This run uses the ASAP7 PDK with modified .lib files. The gates' delay, capacitance and power values were changed, so the results differ from those of the original ASAP7. The other PDK files (.lef, .gds, wire RC) are unchanged.

<file path="config.mk">
export PLATFORM = asap7
export DESIGN_NAME = alu_cmd_sequencer
export DESIGN_NICKNAME = d
export VERILOG_FILES = /design/src/rtl/alu_cmd_sequencer.sv
export SDC_FILE = /design/constraint.sdc
export NUM_CORES = 1
export LEC_CHECK = 0
export BC_NLDM_LIB_FILES = /design/modified/asap7sc7p5t_AO_RVT_FF_nldm_211120.lib /design/modified/asap7sc7p5t_INVBUF_RVT_FF_nldm_220122.lib /design/modified/asap7sc7p5t_OA_RVT_FF_nldm_211120.lib /design/modified/asap7sc7p5t_SIMPLE_RVT_FF_nldm_211120.lib /design/modified/asap7sc7p5t_SEQ_RVT_FF_nldm_220123.lib
export BUFFER_PORTS_ARGS = -buffer_cell BUFx2_ASAP7_75t_R
export CELL_PAD_IN_SITES_DETAIL_PLACEMENT = 0
export CELL_PAD_IN_SITES_GLOBAL_PLACEMENT = 2
export CORE_UTILIZATION = 34
export CORNER = BC
export CTS_CLUSTER_DIAMETER = 50
export CTS_CLUSTER_SIZE = 8
export DETAILED_ROUTE_END_ITERATION = 7
export PLACE_DENSITY_LB_ADDON = 0.1
export REMOVE_ABC_BUFFERS = 1
export SLEW_MARGIN = 20
export SYNTH_ARGS = -nofsm -noshare
export SYNTH_HDL_FRONTEND = slang
export SYNTH_SLANG_ARGS = --single-unit
export TNS_END_PERCENT = 20
</file>
<file path="constraint.sdc">
# times in ps, capacitances in fF
create_clock -name clk -period 405 [get_ports clk]
set_input_delay 60.75 -clock clk [delete_from_list [all_inputs] [get_ports clk]]
set_output_delay 60.75 -clock clk [all_outputs]
set_load 1 [all_outputs]
</file>
<file path="src/rtl/alu_cmd_sequencer.sv">
// alu_cmd_sequencer
// Command-side front end for the 16-bit ALU breadboard. Accepts an op code and
// operand over a valid/ready handshake, drives the ALU inputs for a fixed settle
// window, captures the ALU result and error code, and returns them over a
// valid/ready response channel. Owns the accumulator that feeds ALU input2.
//
// Ports:
//   clk, rst                 clock (rising edge), synchronous active-high reset
//   cmd_valid/cmd_ready      command handshake; cmd_op (4b), cmd_operand (16b)
//   alu_input1/alu_op_code   registered ALU operand and op code
//   alu_input2               ALU second operand (always the accumulator)
//   alu_output1/alu_err_code ALU result (32b) and error (bit0 ovf, bit1 div0)
//   rsp_valid/rsp_ready      response handshake; rsp_result (32b), rsp_err (2b)
//   acc                      accumulator
//   sticky_err               OR of all response errors since reset or clear
//   op_count                 completed responses, wraps
module alu_cmd_sequencer #(
  parameter int SETTLE = 2,
  parameter int CNT_W  = 16
) (
  input  logic             clk,
  input  logic             rst,
  input  logic             cmd_valid,
  output logic             cmd_ready,
  input  logic [3:0]       cmd_op,
  input  logic [15:0]      cmd_operand,
  output logic [15:0]      alu_input1,
  output logic [3:0]       alu_op_code,
  output logic [15:0]      alu_input2,
  input  logic [31:0]      alu_output1,
  input  logic [1:0]       alu_err_code,
  output logic             rsp_valid,
  input  logic             rsp_ready,
  output logic [31:0]      rsp_result,
  output logic [1:0]       rsp_err,
  output logic [15:0]      acc,
  output logic [1:0]       sticky_err,
  output logic [CNT_W-1:0] op_count
);

  typedef enum logic [1:0] {
    ST_IDLE = 2'd0,
    ST_WAIT = 2'd1,
    ST_RESP = 2'd2
  } state_t;

  localparam logic [3:0]       SETTLE_L = 4'(SETTLE);
  localparam logic [3:0]       OP_NOP   = 4'd14;
  localparam logic [3:0]       OP_CLEAR = 4'd13;
  localparam logic [3:0]       OP_RSVD  = 4'd15;
  localparam logic [CNT_W-1:0] CNT_ONE  = CNT_W'(1);

  state_t     state_r;
  logic [3:0] settle_cnt_r;

  // The ALU's second operand is always the accumulator.
  assign alu_input2 = acc;

  // Sequencer FSM with all handshake, ALU-drive and accumulator registers.
  always_ff @(posedge clk) begin
    if (rst) begin
      state_r      <= ST_IDLE;
      settle_cnt_r <= 4'd0;
      cmd_ready    <= 1'b1;
      rsp_valid    <= 1'b0;
      rsp_result   <= 32'd0;
      rsp_err      <= 2'b00;
      alu_input1   <= 16'd0;
      alu_op_code  <= OP_NOP;
      acc          <= 16'd0;
      sticky_err   <= 2'b00;
      op_count     <= '0;
    end else begin
      case (state_r)
        ST_IDLE: begin
          if (cmd_valid && cmd_ready) begin
            cmd_ready <= 1'b0;
            if (cmd_op == OP_RSVD) begin
              // Reserved op never reaches the ALU; answer immediately.
              rsp_result <= 32'd0;
              rsp_err    <= 2'b11;
              sticky_err <= sticky_err | 2'b11;
              rsp_valid  <= 1'b1;
              state_r    <= ST_RESP;
            end else begin
              alu_op_code  <= cmd_op;
              alu_input1   <= cmd_operand;
              settle_cnt_r <= SETTLE_L;
              state_r      <= ST_WAIT;
            end
          end
        end
        ST_WAIT: begin
          if (settle_cnt_r == 4'd1) begin
            rsp_result  <= alu_output1;
            rsp_err     <= alu_err_code;
            rsp_valid   <= 1'b1;
            // Park the ALU on nop while the response waits.
            alu_op_code <= OP_NOP;
            alu_input1  <= 16'd0;
            state_r     <= ST_RESP;
            if (alu_op_code == OP_CLEAR) begin
              // Clear wins over the sticky OR on the same edge.
              acc        <= 16'd0;
              sticky_err <= 2'b00;
            end else begin
              if ((alu_err_code == 2'b00) && (alu_op_code <= 4'd12)) begin
                acc <= alu_output1[15:0];
              end
              sticky_err <= sticky_err | alu_err_code;
            end
          end else begin
            settle_cnt_r <= settle_cnt_r - 4'd1;
          end
        end
        ST_RESP: begin
          if (rsp_ready) begin
            rsp_valid <= 1'b0;
            cmd_ready <= 1'b1;
            op_count  <= op_count + CNT_ONE;
            state_r   <= ST_IDLE;
          end
        end
        default: begin
          state_r   <= ST_IDLE;
          cmd_ready <= 1'b1;
          rsp_valid <= 1'b0;
        end
      endcase
    end
  end

endmodule
</file>
<file path="asap7_excerpts/config.mk">
# Excerpt of asap7/config.mk
# A value set with ?= is a default, which the design's own settings replace.
export DONT_USE_CELLS          = *x1p*_ASAP7* *xp*_ASAP7*
export DONT_USE_CELLS          += SDF* ICG*
export IO_PLACER_H             ?= M4
export IO_PLACER_V             ?= M5
export MIN_ROUTING_LAYER       ?= M2
export MIN_CLK_ROUTING_LAYER   ?= M4
export MAX_ROUTING_LAYER       ?= M7
</file>
<file path="asap7_excerpts/tech.lef">
# Excerpt of asap7/lef/asap7_tech_1x_201209.lef
LAYER M1
  TYPE ROUTING ;
  DIRECTION VERTICAL ;
  PITCH 0.036 ;
  WIDTH 0.018 ;
END M1
LAYER M2
  TYPE ROUTING ;
  DIRECTION HORIZONTAL ;
  WIDTH 0.018 ;
  PITCH 0.045 0.036 ;
END M2
LAYER M3
  TYPE ROUTING ;
  DIRECTION VERTICAL ;
  PITCH 0.036 ;
  WIDTH 0.018 ;
END M3
LAYER M4
  TYPE ROUTING ;
  DIRECTION HORIZONTAL ;
  PITCH 0.048 ;
  WIDTH 0.024 ;
END M4
LAYER M5
  TYPE ROUTING ;
  DIRECTION VERTICAL ;
  PITCH 0.048 ;
  WIDTH 0.024 ;
END M5
LAYER M6
  TYPE ROUTING ;
  DIRECTION HORIZONTAL ;
  PITCH 0.064 ;
  WIDTH 0.032 ;
END M6
LAYER M7
  TYPE ROUTING ;
  DIRECTION VERTICAL ;
  PITCH 0.064 ;
  WIDTH 0.032 ;
  TYPE ROUTING ;
  DIRECTION VERTICAL ;
END M7
# Excerpt of asap7/lef/asap7sc7p5t_28_R_1x_220121a.lef
SITE asap7sc7p5t
  CLASS CORE ;
  SIZE 0.054 BY 0.270 ;
END asap7sc7p5t
</file>
<file path="asap7_excerpts/setRC.tcl">
# Excerpt of asap7/setRC.tcl
# Resistance in kohm and capacitance in fF, per um of wire. Final timing uses extracted values instead.
set_layer_rc -layer M2 -resistance 4.62311E-02 -capacitance 1.84542E-01
set_layer_rc -layer M3 -resistance 3.63251E-02 -capacitance 1.53955E-01
set_layer_rc -layer M4 -resistance 2.03083E-02 -capacitance 1.89434E-01
set_layer_rc -layer M5 -resistance 1.93005E-02 -capacitance 1.71593E-01
set_layer_rc -layer M6 -resistance 1.18619E-02 -capacitance 1.76146E-01
set_layer_rc -layer M7 -resistance 1.25311E-02 -capacitance 1.47030E-01
set_wire_rc -signal -resistance 3.23151E-02 -capacitance 1.73323E-01
set_wire_rc -clock -resistance 5.13971E-02 -capacitance 1.44549E-01
</file>
<file path="asap7_excerpts/modified/cells.lib">
/* modified .lib: these are not the original PDK's values */
/* Excerpt of the modified library that the flow read. Cells: for some kinds of gate, the type with
   the most instances after synthesis (run 1). Some cells of the worst setup path after layout (run
   1) are included. Some of that path's arcs have their delay table, with only the index points near
   the path's slews and loads. Where several tables fit an arc's edges, the slowest sets its delay;
   tables that set no delay on this path are left out. Further tables are examples, with their first
   few index points only. All files have the units and conditions of the first. Other cells,
   attributes and tables are omitted. */
/* /design/modified/asap7sc7p5t_AO_RVT_FF_nldm_211120.lib (modified) */
library (asap7sc7p5t_AO_RVT_FF_nldm_211120) {
  delay_model : table_lookup;
  capacitive_load_unit (1,ff);
  leakage_power_unit : "1pW";
  time_unit : "1ps";
  voltage_unit : "1V";
  nom_voltage : 0.77;
  lu_table_template (delay_template_7x7_x1) {
    variable_1 : input_net_transition;
    variable_2 : total_output_net_capacitance;
  }
  cell (AO21x1_ASAP7_75t_R) {
    area : 0.08748;
    leakage_power () {
      value : 117.282;
    }
    pin (Y) {
      direction : output;
      function : "(A1 * A2) + (B)";
      timing () {
        related_pin : "A1";
        timing_sense : positive_unate;
        timing_type : combinational;
        cell_rise (delay_template_7x7_x1) {
          index_1 ("5, 10");
          index_2 ("0.72, 1.44");
          values ( \
            "9.72135, 11.5147", \
            "10.4135, 12.2098" \
          );
        }
      }
    }
    pin (A1) {
      direction : input;
      capacitance : 0.452606;
    }
    pin (A2) {
      direction : input;
      capacitance : 0.462946;
    }
    pin (B) {
      direction : input;
      capacitance : 0.463158;
    }
  }
}
/* /design/modified/asap7sc7p5t_INVBUF_RVT_FF_nldm_220122.lib (modified) */
library (asap7sc7p5t_INVBUF_RVT_FF_nldm_211120) {
  lu_table_template (delay_template_7x7_x1) {
    variable_1 : input_net_transition;
    variable_2 : total_output_net_capacitance;
  }
  power_lut_template (power_template_7x7_x1) {
    variable_1 : input_transition_time;
    variable_2 : total_output_net_capacitance;
  }
  cell (BUFx2_ASAP7_75t_R) {
    area : 0.0729;
    leakage_power () {
      value : 193.962;
    }
    pin (Y) {
      direction : output;
      function : "A";
    }
    pin (A) {
      direction : input;
      capacitance : 0.646287;
    }
  }
  cell (BUFx3_ASAP7_75t_R) {
    area : 0.08748;
    pin (Y) {
      direction : output;
      function : "A";
      timing () {
        related_pin : "A";
        timing_sense : positive_unate;
        timing_type : combinational;
        cell_fall (delay_template_7x7_x1) {
          index_1 ("40, 80, 160");
          index_2 ("23.04, 46.08, 92.16");
          values ( \
            "34.0522, 49.2633, 79.5826", \
            "39.9611, 55.2072, 85.4233", \
            "48.1919, 63.3332, 93.5969" \
          );
        }
      }
    }
    pin (A) {
      direction : input;
      capacitance : 0.776735;
    }
  }
  cell (INVx1_ASAP7_75t_R) {
    area : 0.04374;
    leakage_power () {
      value : 71.7556;
    }
    pin (Y) {
      direction : output;
      function : "!A";
      internal_power () {
        related_pin : "A";
        rise_power (power_template_7x7_x1) {
          index_1 ("5, 10, 20");
          index_2 ("0.72, 1.44, 2.88");
          values ( \
            "0.099913, 0.102901, 0.105353", \
            "0.096199, 0.0979974, 0.0998176", \
            "0.0974963, 0.098199, 0.0987853" \
          );
        }
      }
    }
    pin (A) {
      direction : input;
      capacitance : 0.717902;
    }
  }
  cell (INVx2_ASAP7_75t_R) {
    area : 0.05832;
    pin (Y) {
      direction : output;
      function : "!A";
      timing () {
        related_pin : "A";
        timing_sense : negative_unate;
        timing_type : combinational;
        cell_fall (delay_template_7x7_x1) {
          index_1 ("20, 40, 80");
          index_2 ("1.44, 2.88, 5.76");
          values ( \
            "8.50369, 11.9132, 17.1227", \
            "10.6719, 15.2796, 22.2354", \
            "13.1856, 19.2985, 28.5433" \
          );
        }
      }
    }
    pin (A) {
      direction : input;
      capacitance : 1.38647;
    }
  }
}
/* /design/modified/asap7sc7p5t_OA_RVT_FF_nldm_211120.lib (modified) */
library (asap7sc7p5t_OA_RVT_FF_nldm_211120) {
  lu_table_template (delay_template_7x7_x1) {
    variable_1 : input_net_transition;
    variable_2 : total_output_net_capacitance;
  }
  cell (OAI22x1_ASAP7_75t_R) {
    area : 0.1458;
    leakage_power () {
      value : 134.487;
    }
    pin (Y) {
      direction : output;
      function : "(!A1 * !A2) + (!B1 * !B2)";
      timing () {
        related_pin : "A2";
        timing_sense : negative_unate;
        timing_type : combinational;
        when : "(!A1 * B1 * !B2)";
        cell_rise (delay_template_7x7_x1) {
          index_1 ("40, 80, 160");
          index_2 ("0.72, 1.44");
          values ( \
            "16.2484, 19.9983", \
            "21.4219, 26.1964", \
            "29.3685, 35.2897" \
          );
        }
      }
    }
    pin (A1) {
      direction : input;
      capacitance : 1.32938;
    }
    pin (A2) {
      direction : input;
      capacitance : 1.48206;
    }
    pin (B1) {
      direction : input;
      capacitance : 1.22587;
    }
    pin (B2) {
      direction : input;
      capacitance : 1.38668;
    }
  }
}
/* /design/modified/asap7sc7p5t_SIMPLE_RVT_FF_nldm_211120.lib (modified) */
library (asap7sc7p5t_SIMPLE_RVT_FF_nldm_250407) {
  lu_table_template (delay_template_7x7) {
    variable_1 : input_net_transition;
    variable_2 : total_output_net_capacitance;
  }
  power_lut_template (power_template_7x7) {
    variable_1 : input_transition_time;
    variable_2 : total_output_net_capacitance;
  }
  cell (AND2x2_ASAP7_75t_R) {
    area : 0.08748;
    cell_leakage_power : 131.601;
    leakage_power () {
      value : 131.601;
    }
    pin (Y) {
      direction : output;
      function : "(A * B)";
      timing () {
        related_pin : "B";
        timing_sense : positive_unate;
        timing_type : combinational;
        cell_rise (delay_template_7x7) {
          index_1 ("20, 40, 80");
          index_2 ("1.44, 2.88, 5.76");
          values ( \
            "13.0718, 14.8212, 17.8676", \
            "15.54, 17.3248, 20.4066", \
            "18.7509, 20.5684, 23.6734" \
          );
        }
      }
      internal_power () {
        related_pin : "B";
        rise_power (power_template_7x7) {
          index_1 ("5, 10");
          index_2 ("1.44, 2.88, 5.76");
          values ( \
            "0.32916, 0.340152, 0.350732", \
            "0.324183, 0.333791, 0.345441" \
          );
        }
      }
    }
    pin (A) {
      direction : input;
      capacitance : 0.441111;
    }
    pin (B) {
      direction : input;
      capacitance : 0.450069;
    }
  }
  cell (NAND2x1_ASAP7_75t_R) {
    area : 0.08748;
    cell_leakage_power : 157.729;
    leakage_power () {
      value : 157.729;
    }
    pin (Y) {
      direction : output;
      function : "(!A) + (!B)";
      timing () {
        related_pin : "A";
        timing_sense : negative_unate;
        timing_type : combinational;
        cell_rise (delay_template_7x7) {
          index_1 ("5, 10");
          index_2 ("0.72, 1.44");
          values ( \
            "9.38348, 11.8062", \
            "11.3667, 13.8039" \
          );
        }
      }
    }
    pin (A) {
      direction : input;
      capacitance : 1.03582;
    }
    pin (B) {
      direction : input;
      capacitance : 1.03733;
    }
  }
  cell (NOR2x1_ASAP7_75t_R) {
    area : 0.08748;
    cell_leakage_power : 83.0299;
    leakage_power () {
      value : 83.0299;
    }
    pin (Y) {
      direction : output;
      function : "(!A * !B)";
      timing () {
        related_pin : "A";
        timing_sense : negative_unate;
        timing_type : combinational;
        cell_rise (delay_template_7x7) {
          index_1 ("5, 10, 20");
          index_2 ("0.72, 1.44, 2.88");
          values ( \
            "8.16867, 10.443, 14.8912", \
            "9.63594, 11.9828, 16.4533", \
            "11.5263, 14.3244, 19.2918" \
          );
        }
      }
    }
    pin (A) {
      direction : input;
      capacitance : 1.10033;
    }
    pin (B) {
      direction : input;
      capacitance : 1.11523;
    }
  }
  cell (OR3x1_ASAP7_75t_R) {
    area : 0.08748;
    cell_leakage_power : 98.289;
    leakage_power () {
      value : 98.289;
    }
    pin (Y) {
      direction : output;
      function : "(A) + (B) + (C)";
    }
    pin (A) {
      direction : input;
      capacitance : 0.614473;
    }
    pin (B) {
      direction : input;
      capacitance : 0.576396;
    }
    pin (C) {
      direction : input;
      capacitance : 0.607492;
    }
  }
  cell (OR5x1_ASAP7_75t_R) {
    area : 0.11664;
    pin (Y) {
      direction : output;
      function : "(A) + (B) + (C) + (D) + (E)";
      timing () {
        related_pin : "B";
        timing_sense : positive_unate;
        timing_type : combinational;
        cell_fall (delay_template_7x7) {
          index_1 ("10, 20, 40");
          index_2 ("23.04, 46.08");
          values ( \
            "72.548, 116.887", \
            "74.2823, 118.619", \
            "77.7968, 122.125" \
          );
        }
      }
    }
    pin (A) {
      direction : input;
      capacitance : 0.5333;
    }
    pin (B) {
      direction : input;
      capacitance : 0.491129;
    }
    pin (C) {
      direction : input;
      capacitance : 0.489246;
    }
    pin (D) {
      direction : input;
      capacitance : 0.489627;
    }
    pin (E) {
      direction : input;
      capacitance : 0.52795;
    }
  }
  cell (XNOR2x2_ASAP7_75t_R) {
    area : 0.16038;
    cell_leakage_power : 271.682;
    leakage_power () {
      value : 271.682;
    }
    pin (Y) {
      direction : output;
      function : "(A * B) + (!A * !B)";
      timing () {
        related_pin : "A";
        timing_sense : non_unate;
        timing_type : combinational;
        cell_rise (delay_template_7x7) {
          index_1 ("5, 10");
          index_2 ("1.44, 2.88, 5.76");
          values ( \
            "21.7721, 24.1528, 28.4272", \
            "22.9852, 25.3717, 29.6417" \
          );
        }
      }
    }
    pin (A) {
      direction : input;
      capacitance : 0.822502;
    }
    pin (B) {
      direction : input;
      capacitance : 0.770898;
    }
  }
}
/* /design/modified/asap7sc7p5t_SEQ_RVT_FF_nldm_220123.lib (modified) */
library (asap7sc7p5t_SEQ_RVT_FF_nldm_220123) {
  lu_table_template (delay_template_7x7) {
    variable_1 : input_net_transition;
    variable_2 : total_output_net_capacitance;
  }
  power_lut_template (passive_power_template_7x1) {
    variable_1 : input_transition_time;
  }
  cell (DFFHQNx1_ASAP7_75t_R) {
    area : 0.2916;
    leakage_power () {
      value : 198.921;
    }
    pin (QN) {
      direction : output;
      function : "IQN";
      timing () {
        related_pin : "CLK";
        timing_sense : non_unate;
        timing_type : rising_edge;
        cell_rise (delay_template_7x7) {
          index_1 ("5, 10, 20");
          index_2 ("5.76, 11.52");
          values ( \
            "47.001, 61.5231", \
            "48.4205, 62.9544", \
            "50.7678, 65.2887" \
          );
        }
      }
    }
    pin (CLK) {
      direction : input;
      capacitance : 0.459369;
      internal_power () {
        when : "(!D * !QN)";
        fall_power (passive_power_template_7x1) {
          index_1 ("5, 10, 20");
          values ( \
            "0.379568, 0.376504, 0.373777" \
          );
        }
      }
    }
    pin (D) {
      direction : input;
      capacitance : 0.546788;
    }
    ff (IQN,IQNN) {
      clocked_on : "CLK";
      next_state : "!D";
    }
  }
}
</file>
# results with the modified .lib
# Use of the excerpt's cells after synthesis (run 1)
[synth_cell_usage]
columns = ["cell", "n", "area_um2"]
rows = [
  ["INVx1", 134, 5.861],
  ["DFFHQNx1", 96, 27.994],
  ["AND2x2", 58, 5.074],
  ["BUFx2", 36, 2.624],
  ["OAI22x1", 32, 4.666],
  ["NOR2x1", 25, 2.187],
  ["AO21x1", 23, 2.012],
  ["NAND2x1", 10, 0.875],
  ["OR3x1", 8, 0.700],
  ["XNOR2x2", 5, 0.802],
  ["OR5x1", 4, 0.467],
  ["BUFx3", 4, 0.350],
  ["INVx2", 1, 0.058],
  ["other types (23)", 98, 10.877],
  ["all cells", 534, 64.546],
]

# Worst setup path after layout (run 1), arc by arc
# Extracted parasitics: loads include the wires, and delays are computed at the effective capacitance, not at the whole load.
[layout_path_start]
kind = "reg-to-reg"
launch_clock_arrival_ps = 40.6
[layout_path_arcs]
columns = ["cell", "arc", "edges", "input_wire_delay_ps", "input_slew_ps", "fanout", "load_fF", "arc_delay_ps", "t_out_ps"]
rows = [
  ["DFFHQNx1", "CLK->QN", "rise->rise", 0.0, 16.6, 8, 5.91, 50.2, 90.7],
  ["INVx2", "A->Y", "rise->fall", 0.4, 39.9, 6, 4.23, 18.4, 109.5],
  ["OR5x1", "B->Y", "fall->fall", 0.3, 24.4, 16, 25.36, 76.0, 185.8],
  ["BUFx3", "A->Y", "fall->fall", 1.5, 117.7, 20, 32.96, 46.7, 234.0],
  ["OAI22x1", "A2->Y", "fall->rise", 6.1, 58.4, 1, 0.66, 18.3, 258.4],
  ["AND2x2", "B->Y", "rise->rise", 0.1, 28.6, 1, 0.68, 13.2, 271.7],
]
[layout_capture]
arrival_time_ps = 271.7
t_required_ps = 439.4
setup_slack_ps = 167.7

# results with the modified .lib
==> impl_metrics.json, run 1 <==
{
  "post-route-util_pct": 42.10,
  "switching_share_pct": 37.77,
  "reg2reg_slack_ps": 168,
  "status": "finished clean",
  "fmax_mhz": 4213,
  "timing_worst_slew_pin_value_ps": 143.6,
  "finalHoldViolations": 0,
  "htreeDepth": 3,
  "criticalPathCategory": "flop to flop",
  "hp-class": "input port to flop",
  "arrival_ps": 272,
  "cts_max_path_buffers": 2,
  "rsz0062_at_grt": "no",
  "tritoncts_clock_tree": "done",
  "normalized_max_slew_margin_pct": 55.13,
  "drt_drc_violations_left": 0,
  "power_frac_seq_pct": 44.5,
  "viasPerCell": 6.028,
  "ioPinCount": 164,
  "avgRoutedWirePerCell_um": 1.824,
  "yosysUniqueCellTypes": 36,
  "report.final.slew_viol_count": 0,
  "layout_commonest_cell": "BUFx2_ASAP7_75t_R",
  "finalHoldWorstSlack_ps": 32.91,
  "cts.clk_slew.worst_paths_ps": 17,
  "fill_cells": 1042,
  "floorplan.initialDensity_pct": 34.86,
  "post_cts.resized_instances": 0,
  "power.switching_uw": 175.0,
  "routed-via-count": 4666,
  "final_nets": 727,
  "post-cts-setup-buffers": 0,
  "hold_start": "alu_output1[4]",
  "routed_wirelength_um": 1412,
  "min_period_over_period_pct": 58.60,
  "worst_r2r_endpoint": "rsp_result[30]$_SDFFE_PP0P_",
  "grt_max_degree": 49,
  "power.static_leakage_nw": 78.02,
  "holdBufCountCts": 0,
  "timing.rr.start": "state_r[1]$_SDFFE_PP0P_",
  "timing.critical_path.max_delay_family": "simple AND/OR/NAND/NOR gates",
  "time_the_final_worst_path_needs_with_i_o_delays_and_setup_ps": 237.3,
  "placed_cell_area_um2": 76.33,
  "mappedNetlistArea_um2": 64.55,
  "routabilityCongestion": 0.5347,
  "timing.critical_path.cells": "INVx2 -> OR5x1 -> BUFx3 -> OAI22x1 -> AND2x2",
  "grt_first_pass_wirelength_um": 2231,
  "worst-path-buf-inv": 2,
  "setup-tns-final_ps": 0,
  "comb_power_share_pct": 18.8,
  "clock_power_share_pct": 36.7,
  "postLayoutCellArea_um2": 77.96,
  "critical_path.startpoint": "state_r[1]$_SDFFE_PP0P_",
  "number_of_diodes_added_for_antenna_fixing": 0,
  "synthCells": 534,
  "yosysWarnings": 1,
  "dieArea_um2": 248.9,
  "grt_util_all_layers_pct": 7.005,
  "cell_chosen_for_the_clock_root": "BUFx4_ASAP7_75t_R",
  "place_worst_setup_slack_ps": 156.6,
  "layout_setup_ws_ps": 167.7,
  "floorplan.die.height_um": 15.78,
  "num_rows": 50,
  "report.final.setup_viol": 0,
  "antenna_left": 0,
  "cts_inserted_buffers": 9,
  "maxCapViolations": 0,
  "coreArea_um2": 185.2,
  "first_global_vias": 4764,
  "die-width_um": 15.78,
  "cp_slowest_stage_delay_ps": 76,
  "dpl.hpwl_um": 1022,
  "seq_cells_post_synth": 96,
  "worst_clock_skew_ps": 2.375,
  "timing.critical_path.from_type": "flop",
  "synth_area_per_cell_um2": 0.1209,
  "r2r_cells": 5,
  "leading_register_cell_type_out_of_synthesis": "DFFHQNx1_ASAP7_75t_R",
  "min_path_cells": 3,
  "cp_max_fo": 20,
  "tritoncts_num_sinks": 96,
  "critical_path_sink_type": "flop",
  "synth-async-reset-ratio_pct": 0,
  "drtIter0Drc": 64,
  "crit_path_top_delay_cell": "OR5x1_ASAP7_75t_R",
  "layout_common_cells": "166 x BUFx2_ASAP7_75t_R, 133 x INVx1_ASAP7_75t_R, 96 x DFFHQNx1_ASAP7_75t_R, 58 x AND2x2_ASAP7_75t_R, 32 x OAI22x1_ASAP7_75t_R",
  "skew_pair_late_insertion_delay_ps": 41,
  "fraction_of_final_layout_cells_sized_beyond_drive_strength_1_pct": 40.65,
  "layout.cells.non_filler": 774,
  "report.power.total_uw": 463.3,
  "numPlacedInstances": 758,
  "overflow": 0,
  "irDropWorstVdd_mv": 1.430,
  "port_buffers": 163,
  "p_int_uw": 288.2,
  "yosysSeqAreaShare_pct": 43.37,
  "worstPathRequired_ps": 439,
  "power.density_nw_per_um2": 5943,
  "area_added_between_synthesis_and_finish_pct": 20.78,
  "detail_route.first_pass.iterations": 2,
  "holdPathEnd": "acc[4]$_SDFFE_PP0P_"
}
[synthesized netlist by cell type (4+ instances only)]
cell type	n	share of area (%)
OAI21x1_ASAP7_75t_R	8	1.4
NAND2x1_ASAP7_75t_R	10	1.4
DFFHQNx1_ASAP7_75t_R	96	43
OR3x1_ASAP7_75t_R	8	1.1
OR4x1_ASAP7_75t_R	7	1.1
BUFx3_ASAP7_75t_R	4	0.54
OR5x1_ASAP7_75t_R	4	0.72
OAI22x1_ASAP7_75t_R	32	7.2
AO21x1_ASAP7_75t_R	23	3.1
OA21x2_ASAP7_75t_R	9	1.4
INVx1_ASAP7_75t_R	134	9.1
AND3x1_ASAP7_75t_R	26	3.5
NOR2x1_ASAP7_75t_R	25	3.4
OA211x2_ASAP7_75t_R	4	0.72
AND2x2_ASAP7_75t_R	58	7.9
BUFx2_ASAP7_75t_R	36	4.1
AO32x1_ASAP7_75t_R	18	3.3
XNOR2x2_ASAP7_75t_R	5	1.2
[registers in the layout, summed over array words and instances, names as in the netlist]
name	cells
acc	16
alu_input1	16
alu_op_code	4
cmd_ready	1
op_count	16
rsp_err	2
rsp_result	32
rsp_valid	1
settle_cnt_r	4
state_r	2
sticky_err	2
[cell families (layout without fill, tap and decap cells)]
group                     Yosys count  count (layout)  share of synthesized area [%]
buffers and inverters             179             319                          14.52
DFF                                96              96                          43.37
xor gates and xnor gates            5               5                          1.242
AOI/OAI and AO/OA                 101             101                          18.79
and+or+nand+nor                   153             153                          22.07
[metal layers]
layer / wire length [um] / share of wire [%] / vias up / GRT usage (%)
M7: 0 / 0 / - / 0
M6: 0 / 0 / 0 / 0
M5: 92 / 6.5 / 0 / 3.553
M4: 153 / 11 / 98 / 3.641
M3: 615 / 44 / 269 / 12.88
M2: 551 / 39 / 2350 / 14.58
M1: - / - / 1949 / -
[how the worst max path moves through the flow]
stage               slack, ps  cells after the start                          end
global route              156                      5  rsp_result[29]$_SDFFE_PP0P_
floorplan                 128                      5         acc[14]$_SDFFE_PP0P_
CTS                       168                      5  rsp_result[30]$_SDFFE_PP0P_
finish                    168                      5  rsp_result[30]$_SDFFE_PP0P_
global placement          161                      6      rsp_err[0]$_SDFFE_PP0P_
detailed placement        157                      6      rsp_err[0]$_SDFFE_PP0P_
[worst register-to-register path, stage delays in order (launching register included)]
cell and delay [ps]:
DFFHQNx1_ASAP7_75t_R 50, INVx2_ASAP7_75t_R 19, OR5x1_ASAP7_75t_R 76, BUFx3_ASAP7_75t_R 48, OAI22x1_ASAP7_75t_R 24, AND2x2_ASAP7_75t_R 13
[power by group through the flow]
stage	Clock (mW)	Combinational, mW	Sequential (mW)
after detailed placement	0	0.0879	0.213
after global placement	0	0.0877	0.213
after floorplan	0	0.0583	0.212
after CTS	0.174	0.0882	0.206
final	0.170	0.0871	0.206
after global routing	0.184	0.0936	0.207
[layout make-up]
type                       count  area (um^2)  share of cell area, %
sequential                    96        27.99                  35.91
multi-input combinational    259        27.18                  34.86
timing repair buffer         167        12.23                  15.69
inverter                     136        6.007                  7.705
tap                          100        2.916                  3.740
clock buffer                  14        1.487                  1.908
clock inverter                 2       0.1458                 0.1870
No activity file was read; power rests on OpenSTA's default activity.
==> run 2: changes to the inputs <==
--- a/config.mk
+++ b/config.mk
@@ -5,11 +5,12 @@
 export SDC_FILE = /design/constraint.sdc
 export NUM_CORES = 1
 export LEC_CHECK = 0
+export ABC_AREA = 1
 export BC_NLDM_LIB_FILES = /design/modified/asap7sc7p5t_AO_RVT_FF_nldm_211120.lib /design/modified/asap7sc7p5t_INVBUF_RVT_FF_nldm_220122.lib /design/modified/asap7sc7p5t_OA_RVT_FF_nldm_211120.lib /design/modified/asap7sc7p5t_SIMPLE_RVT_FF_nldm_211120.lib /design/modified/asap7sc7p5t_SEQ_RVT_FF_nldm_220123.lib
 export BUFFER_PORTS_ARGS = -buffer_cell BUFx2_ASAP7_75t_R
 export CELL_PAD_IN_SITES_DETAIL_PLACEMENT = 0
 export CELL_PAD_IN_SITES_GLOBAL_PLACEMENT = 2
-export CORE_UTILIZATION = 34
+export CORE_UTILIZATION = 29
 export CORNER = BC
 export CTS_CLUSTER_DIAMETER = 50
 export CTS_CLUSTER_SIZE = 8
==> constraint.sdc (replaced) <==
# times in ps, capacitances in fF
create_clock -name clk -period 210 [get_ports clk]
set_input_delay 31.5 -clock clk [delete_from_list [all_inputs] [get_ports clk]]
set_output_delay 31.5 -clock clk [all_outputs]
set_load 1 [all_outputs]
# results with the modified .lib
==> run 2 against run 1 <==
Final cell count grew 23%. Die area grew 34%. Synthesized cell count grew 30%. Hold slack lost 29 ps. Largest power group unchanged.
==> impl_metrics.json, run 2 <==
{
  "place_worst_setup_slack_ps": 27.85,
  "post-cts-setup-buffers": 0,
  "yosysWarnings": 1,
  "leading_register_cell_type_out_of_synthesis": "DFFHQNx1_ASAP7_75t_R",
  "rsz0062_at_grt": "no",
  "mappedNetlistArea_um2": 76.55,
  "first_global_vias": 5378,
  "multiInputGateArea_um2": 35.78,
  "grt_max_degree": 48,
  "routabilityCongestion": 0.5305,
  "skew_pair_late_insertion_delay_ps": 42,
  "htreeDepth": 3,
  "normalized_max_slew_margin_pct": 76.09,
  "cp_max_fo": 25,
  "layout_setup_ws_ps": 28.80,
  "cts.clk_slew.worst_paths_ps": 19,
  "maxCapViolations": 0,
  "number_of_diodes_added_for_antenna_fixing": 0,
  "final_nets": 887,
  "worst_clock_skew_ps": 2.737,
  "ys_top_cells_by_count": "197 x INVx1_ASAP7_75t_R, 96 x AOI21x1_ASAP7_75t_R, 96 x DFFHQNx1_ASAP7_75t_R",
  "tritoncts_clock_tree": "done",
  "leading_post_synthesis_cells_by_cell_area": "DFFHQNx1_ASAP7_75t_R 37%, AOI21x1_ASAP7_75t_R 15%, INVx1_ASAP7_75t_R 11%",
  "setup-tns-final_ps": 0,
  "synth_area_per_cell_um2": 0.1101,
  "timing_worst_slew_pin_value_ps": 76.51,
  "worstPathRequired_ps": 243,
  "dieArea_um2": 332.9,
  "route.m4.wl_um": 142,
  "floorplan.initialDensity_pct": 29.66,
  "synthDominantCellAreaShare_pct": 36.57,
  "yosys.cell_count.top_type": "INVx1_ASAP7_75t_R",
  "layout_commonest_cell": "INVx1_ASAP7_75t_R",
  "irDropWorstVdd_mv": 3.449,
  "power.static_leakage_nw": 94.35,
  "holdBufCountCts": 0,
  "layout_common_cells": "197 x INVx1_ASAP7_75t_R, 164 x BUFx2_ASAP7_75t_R, 96 x AOI21x1_ASAP7_75t_R, 96 x DFFHQNx1_ASAP7_75t_R, 77 x AND2x2_ASAP7_75t_R",
  "synthCells": 695,
  "yosysUniqueCellTypes": 25,
  "min_period_over_period_pct": 86.29,
  "cts_inserted_buffers": 9,
  "num_rows": 59,
  "power.density_nw_per_um2": 13210,
  "routed-via-count": 5508,
  "fmax_mhz": 5519,
  "cts_max_path_buffers": 2,
  "status": "finished clean",
  "avgRoutedWirePerCell_um": 1.840,
  "antenna_left": 0,
  "time_the_final_worst_path_needs_with_i_o_delays_and_setup_ps": 181.2,
  "port_buffers": 163,
  "seqCellArea_um2": 27.99,
  "report.final.setup_viol": 0,
  "detail_route.first_pass.iterations": 3,
  "drtIter0Drc": 43,
  "tritoncts_num_sinks": 96,
  "arrival_ps": 214,
  "grt_util_all_layers_pct": 6.395,
  "synthDominantAreaCellType": "DFFHQNx1_ASAP7_75t_R",
  "routed_wirelength_um": 1752,
  "drt_drc_violations_left": 0,
  "yosysSeqAreaShare_pct": 36.57,
  "fraction_of_final_layout_cells_sized_beyond_drive_strength_1_pct": 34.41,
  "grt_first_pass_wirelength_um": 2754,
  "m3WireLength_um": 775,
  "die-width_um": 18.25,
  "viasPerCell": 5.786,
  "cell_chosen_for_the_clock_root": "BUFx4_ASAP7_75t_R",
  "area_added_between_synthesis_and_finish_pct": 18.19,
  "m2_length_um": 754,
  "criticalPathCategory": "flop to flop",
  "timing.critical_path.from_type": "flop",
  "synth-async-reset-ratio_pct": 0,
  "largest_reg_flops": 32,
  "dpl.hpwl_um": 1333,
  "seq_cells_post_synth": 96,
  "post_cts.resized_instances": 0,
  "largest_register": "rsp_result",
  "ioPinCount": 164,
  "critical_path_sink_type": "flop",
  "overflow": 0,
  "fill_cells": 1410,
  "floorplan.die.height_um": 18.25,
  "report.final.slew_viol_count": 0,
  "coreArea_um2": 258.1,
  "hp-class": "input port to flop",
  "finalHoldViolations": 0
}
## run 2: cell count changes after synthesis, moves of 18 or more
cell	before	now
OAI22x1_ASAP7_75t_R	32	0
INVx1_ASAP7_75t_R	134	197
AOI21x1_ASAP7_75t_R	2	96
AND2x2_ASAP7_75t_R	58	77
AND3x1_ASAP7_75t_R	26	69
AO21x1_ASAP7_75t_R	23	53
AO32x1_ASAP7_75t_R	18	0
## run 2: final timing paths
kind / from / endpoint / slack [ps] / cells past startpoint
worst max register to register: state_r[1]$_SDFFE_PP0P_ / rsp_result[22]$_SDFFE_PP0P_ / 29 / 6
worst min-delay path: cmd_operand[8] / alu_input1[8]$_SDFFE_PP0P_ / 4 / 4
worst min register to register: sticky_err[0]$_SDFFE_PP0P_ / sticky_err[0]$_SDFFE_PP0P_ / 33 / 1
worst max-delay path: state_r[1]$_SDFFE_PP0P_ / rsp_result[22]$_SDFFE_PP0P_ / 29 / 6
## run 2: logic make-up (layout without fill, tap and decap cells)
family,count (synthesis),count (layout),synth area share (%)
simple gates,179,179,21.16
xor+xnor,1,1,0.2095
compound gates,170,170,25.37
buf+inv,249,388,16.69
flops,96,96,36.57
## run 2: per-layer routing
layer / track usage [%] / share of wire [%] / vias to the layer above
M1: - / - / 2367
M2: 14.18 / 43 / 2824
M3: 11.88 / 44 / 235
M4: 3.296 / 8.1 / 82
M5: 2.106 / 4.6 / 0
M6: 0 / 0 / 0
M7: 0 / 0 / -
## run 2: metrics by stage
step | area, um^2 | utilization (%) | total power [mW] | cells | hold WS [ps]
2_1_floorplan | 72.70 | - | 0.7408 | 647 | 26.13
3_3_place_gp | 88.84 | 34.42 | 0.8807 | 936 | 32.69
3_5_place_dp | 88.84 | 34.42 | 0.8830 | 936 | 32.81
4_1_cts | 90.47 | 35.06 | 1.218 | 952 | 2.044
5_1_grt | 90.47 | 35.06 | 1.265 | 952 | 1.147
6_report | 90.47 | 35.06 | 1.195 | 952 | 3.556
## run 2: final cells by class
cell class,count,share of cell area [%]
inverters,201,9.863
well taps,118,3.803
clock inverters,4,0.3223
clock buffers,12,1.483
flip-flops and latches,96,30.94
multi-input cells,350,39.55
repair buffers,171,14.04
## run 2: critical path, cell delays in order, from the launching register on
cell and delay, ps:
DFFHQNx1_ASAP7_75t_R 50, NAND2x2_ASAP7_75t_R 12, AOI21x1_ASAP7_75t_R 22, NOR2x2_ASAP7_75t_R 30
BUFx3_ASAP7_75t_R 27, AO21x1_ASAP7_75t_R 16, AOI21x1_ASAP7_75t_R 6
## run 2: report_power, final
group,internal [mW],switching [mW],leakage [nW]
logic,0.136,0.287,71.0
clock network,0.106,0.228,2.73
registers,0.404,0.0328,20.7
total,0.646,0.548,94.4
==> run 3: changes to the inputs <==
--- a/config.mk
+++ b/config.mk
@@ -5,12 +5,11 @@
 export SDC_FILE = /design/constraint.sdc
 export NUM_CORES = 1
 export LEC_CHECK = 0
-export ABC_AREA = 1
 export BC_NLDM_LIB_FILES = /design/modified/asap7sc7p5t_AO_RVT_FF_nldm_211120.lib /design/modified/asap7sc7p5t_INVBUF_RVT_FF_nldm_220122.lib /design/modified/asap7sc7p5t_OA_RVT_FF_nldm_211120.lib /design/modified/asap7sc7p5t_SIMPLE_RVT_FF_nldm_211120.lib /design/modified/asap7sc7p5t_SEQ_RVT_FF_nldm_220123.lib
 export BUFFER_PORTS_ARGS = -buffer_cell BUFx2_ASAP7_75t_R
 export CELL_PAD_IN_SITES_DETAIL_PLACEMENT = 0
 export CELL_PAD_IN_SITES_GLOBAL_PLACEMENT = 2
-export CORE_UTILIZATION = 29
+export CORE_UTILIZATION = 28
 export CORNER = BC
 export CTS_CLUSTER_DIAMETER = 50
 export CTS_CLUSTER_SIZE = 8
# results with the modified .lib
==> run 3 against run 2 <==
Worst setup slack got worse by 8.0 ps. Final cell count decreased by 17%. Global-route usage decreased by 0.17 points. Sequential power decreased by 9.2%. Fmax decreased by 4.2%. Register-to-register slack got worse by 8 ps. First-iteration DRC count increased to 3.1 times the previous value.
==> impl_metrics.json, run 3 (synthesis gave the netlist of run 1 again) <==
{
  "routed-via-count": 4710,
  "avgRoutedWirePerCell_um": 1.900,
  "timing.critical_path.from_type": "flop",
  "r2r_cells": 5,
  "timing.rr.start": "state_r[0]$_SDFFE_PP0P_",
  "worst_r2r_endpoint": "op_count[12]$_SDFFE_PP0P_",
  "cts_inserted_buffers": 9,
  "cp_slowest_stage_delay_ps": 54,
  "viasPerCell": 5.947,
  "layout_common_cells": "166 x BUFx2_ASAP7_75t_R, 133 x INVx1_ASAP7_75t_R, 96 x DFFHQNx1_ASAP7_75t_R, 58 x AND2x2_ASAP7_75t_R, 32 x OAI22x1_ASAP7_75t_R",
  "worst_clock_skew_ps": 2.852,
  "status": "finished clean",
  "tritoncts_clock_tree": "done",
  "cts_max_path_buffers": 2,
  "post_cts.resized_instances": 0,
  "drtIter0Drc": 134,
  "critical_path_sink_type": "flop",
  "power.static_leakage_nw": 80.19,
  "crit_path_end": "op_count[12]$_SDFFE_PP0P_",
  "min_path_cells": 3,
  "report.final.setup_viol": 0,
  "finalHoldWorstSlack_ps": 3.030,
  "maxCapViolations": 0,
  "critical_path.startpoint": "state_r[0]$_SDFFE_PP0P_",
  "tritoncts_num_sinks": 96,
  "drt_drc_violations_left": 0,
  "area_added_between_synthesis_and_finish_pct": 22.36,
  "first_global_vias": 4804,
  "skew_pair_late_insertion_delay_ps": 41,
  "cts.clk_slew.worst_paths_ps": 18,
  "rsz0062_at_grt": "no",
  "time_the_final_worst_path_needs_with_i_o_delays_and_setup_ps": 189.2,
  "ioPinCount": 164,
  "irDropWorstVdd_mv": 2.734,
  "routed_wirelength_um": 1505,
  "placed_cell_area_um2": 77.46,
  "htreeDepth": 3,
  "report.final.slew_viol_count": 0,
  "timing_worst_slew_pin_value_ps": 81.31,
  "dpl.hpwl_um": 1103,
  "multiInputGateArea_um2": 27.18,
  "hp-class": "input port to flop",
  "setup-tns-final_ps": 0,
  "arrival_ps": 222,
  "fmax_mhz": 5285,
  "routabilityCongestion": 0.5223,
  "grt_util_all_layers_pct": 6.222,
  "power.density_nw_per_um2": 11150,
  "min_period_over_period_pct": 90.10,
  "criticalPathCategory": "flop to flop",
  "post-route-util_pct": 35.18,
  "timing.critical_path.cells": "INVx3 -> OR5x2 -> OR3x1 -> OR4x1 -> NAND2x2",
  "number_of_diodes_added_for_antenna_fixing": 0,
  "cp_max_fo": 10,
  "worstPathRequired_ps": 243,
  "dieArea_um2": 295.2,
  "port_buffers": 163,
  "reg2reg_slack_ps": 21,
  "overflow": 0,
  "num_rows": 55,
  "finalHoldViolations": 0,
  "fraction_of_final_layout_cells_sized_beyond_drive_strength_1_pct": 41.35,
  "crit_path_top_delay_cell": "DFFHQNx1_ASAP7_75t_R",
  "seqCellArea_um2": 27.99,
  "cell_chosen_for_the_clock_root": "BUFx4_ASAP7_75t_R",
  "floorplan.initialDensity_pct": 28.75,
  "grt_first_pass_wirelength_um": 2374,
  "postLayoutCellArea_um2": 78.98,
  "normalized_max_slew_margin_pct": 74.59,
  "largest_reg_flops": 32,
  "coreArea_um2": 224.5,
  "detail_route.first_pass.iterations": 4,
  "floorplan.die.height_um": 17.18,
  "antenna_left": 0,
  "final_nets": 736,
  "layout_commonest_cell": "BUFx2_ASAP7_75t_R",
  "grt_max_degree": 39,
  "fill_cells": 1195,
  "die-width_um": 17.18,
  "largest_register": "rsp_result"
}
==> run 3: worst min-delay path by stage <==
stage / slack (ps) / end / start
final: 3 / acc[12]$_SDFFE_PP0P_ / alu_output1[12]
after global routing: 0.05 / acc[12]$_SDFFE_PP0P_ / alu_output1[12]
after floorplan: 26 / settle_cnt_r[2]$_SDFFE_PP0P_ / rst
after CTS: 1 / acc[8]$_SDFFE_PP0P_ / alu_output1[8]
after global placement: 41 / settle_cnt_r[2]$_SDFFE_PP0P_ / settle_cnt_r[2]$_SDFFE_PP0P_
after detailed placement: 42 / settle_cnt_r[2]$_SDFFE_PP0P_ / settle_cnt_r[2]$_SDFFE_PP0P_
==> run 3: worst max-delay path: cells and delay by family, from the launching register on <==
kind	cells	cell delay (ps)
buffers and inverters	1	14
flip-flops	1	54
AND/OR/NAND/NOR	4	110
==> run 3: timing repair <==
action | in CTS | in global routing
setup buffers | 0 | 0
hold endpoints to repair | 0 | 2
hold buffers | 0 | 2
==> run 3: per-stage QoR <==
| stage | power, mW | std cells | worst slack (ps) |
|---|---|---|---|
| 5_1_grt | 0.9240 | 792 | 13.92 |
| 4_1_cts | 0.8934 | 790 | 21.03 |
| 3_5_place_dp | 0.5857 | 775 | 19.26 |
| 2_1_floorplan | 0.5207 | 491 | -67.44 |
| 6_report | 0.8807 | 792 | 20.80 |
| 3_3_place_gp | 0.5849 | 775 | 23.01 |
==> run 3: where the power goes <==
| part | internal [mW] | switching, mW | total (mW) | leakage (nW) |
|---|---|---|---|---|
| sequential | 0.378 | 0.0190 | 0.397 | 20.7 |
| clock | 0.0803 | 0.230 | 0.310 | 2.20 |
| combinational | 0.0692 | 0.104 | 0.173 | 57.3 |
| total | 0.528 | 0.353 | 0.881 | 80.2 |
==> run 3: area by class of cell <==
| class | count | area share (%) |
|---|---|---|
| Timing Repair Buffer | 176 | 16.74 |
| Multi-Input combinational cell | 259 | 34.41 |
| Sequential cell | 96 | 35.44 |
| Clock inverter | 5 | 0.4800 |
| Clock buffer | 10 | 1.255 |
| Tap cell | 110 | 4.061 |
| Inverter | 136 | 7.606 |
==> run 3: routing by layer <==
layer,share of wire [%],GRT usage [%],routed length [um],vias up
M1,-,-,-,1966
M2,42,13.60,625,2383
M3,44,11.16,659,259
M4,8.6,2.886,130,102
M5,6.0,3.093,90,0
M6,0,0,0,0
M7,0,0,0,-
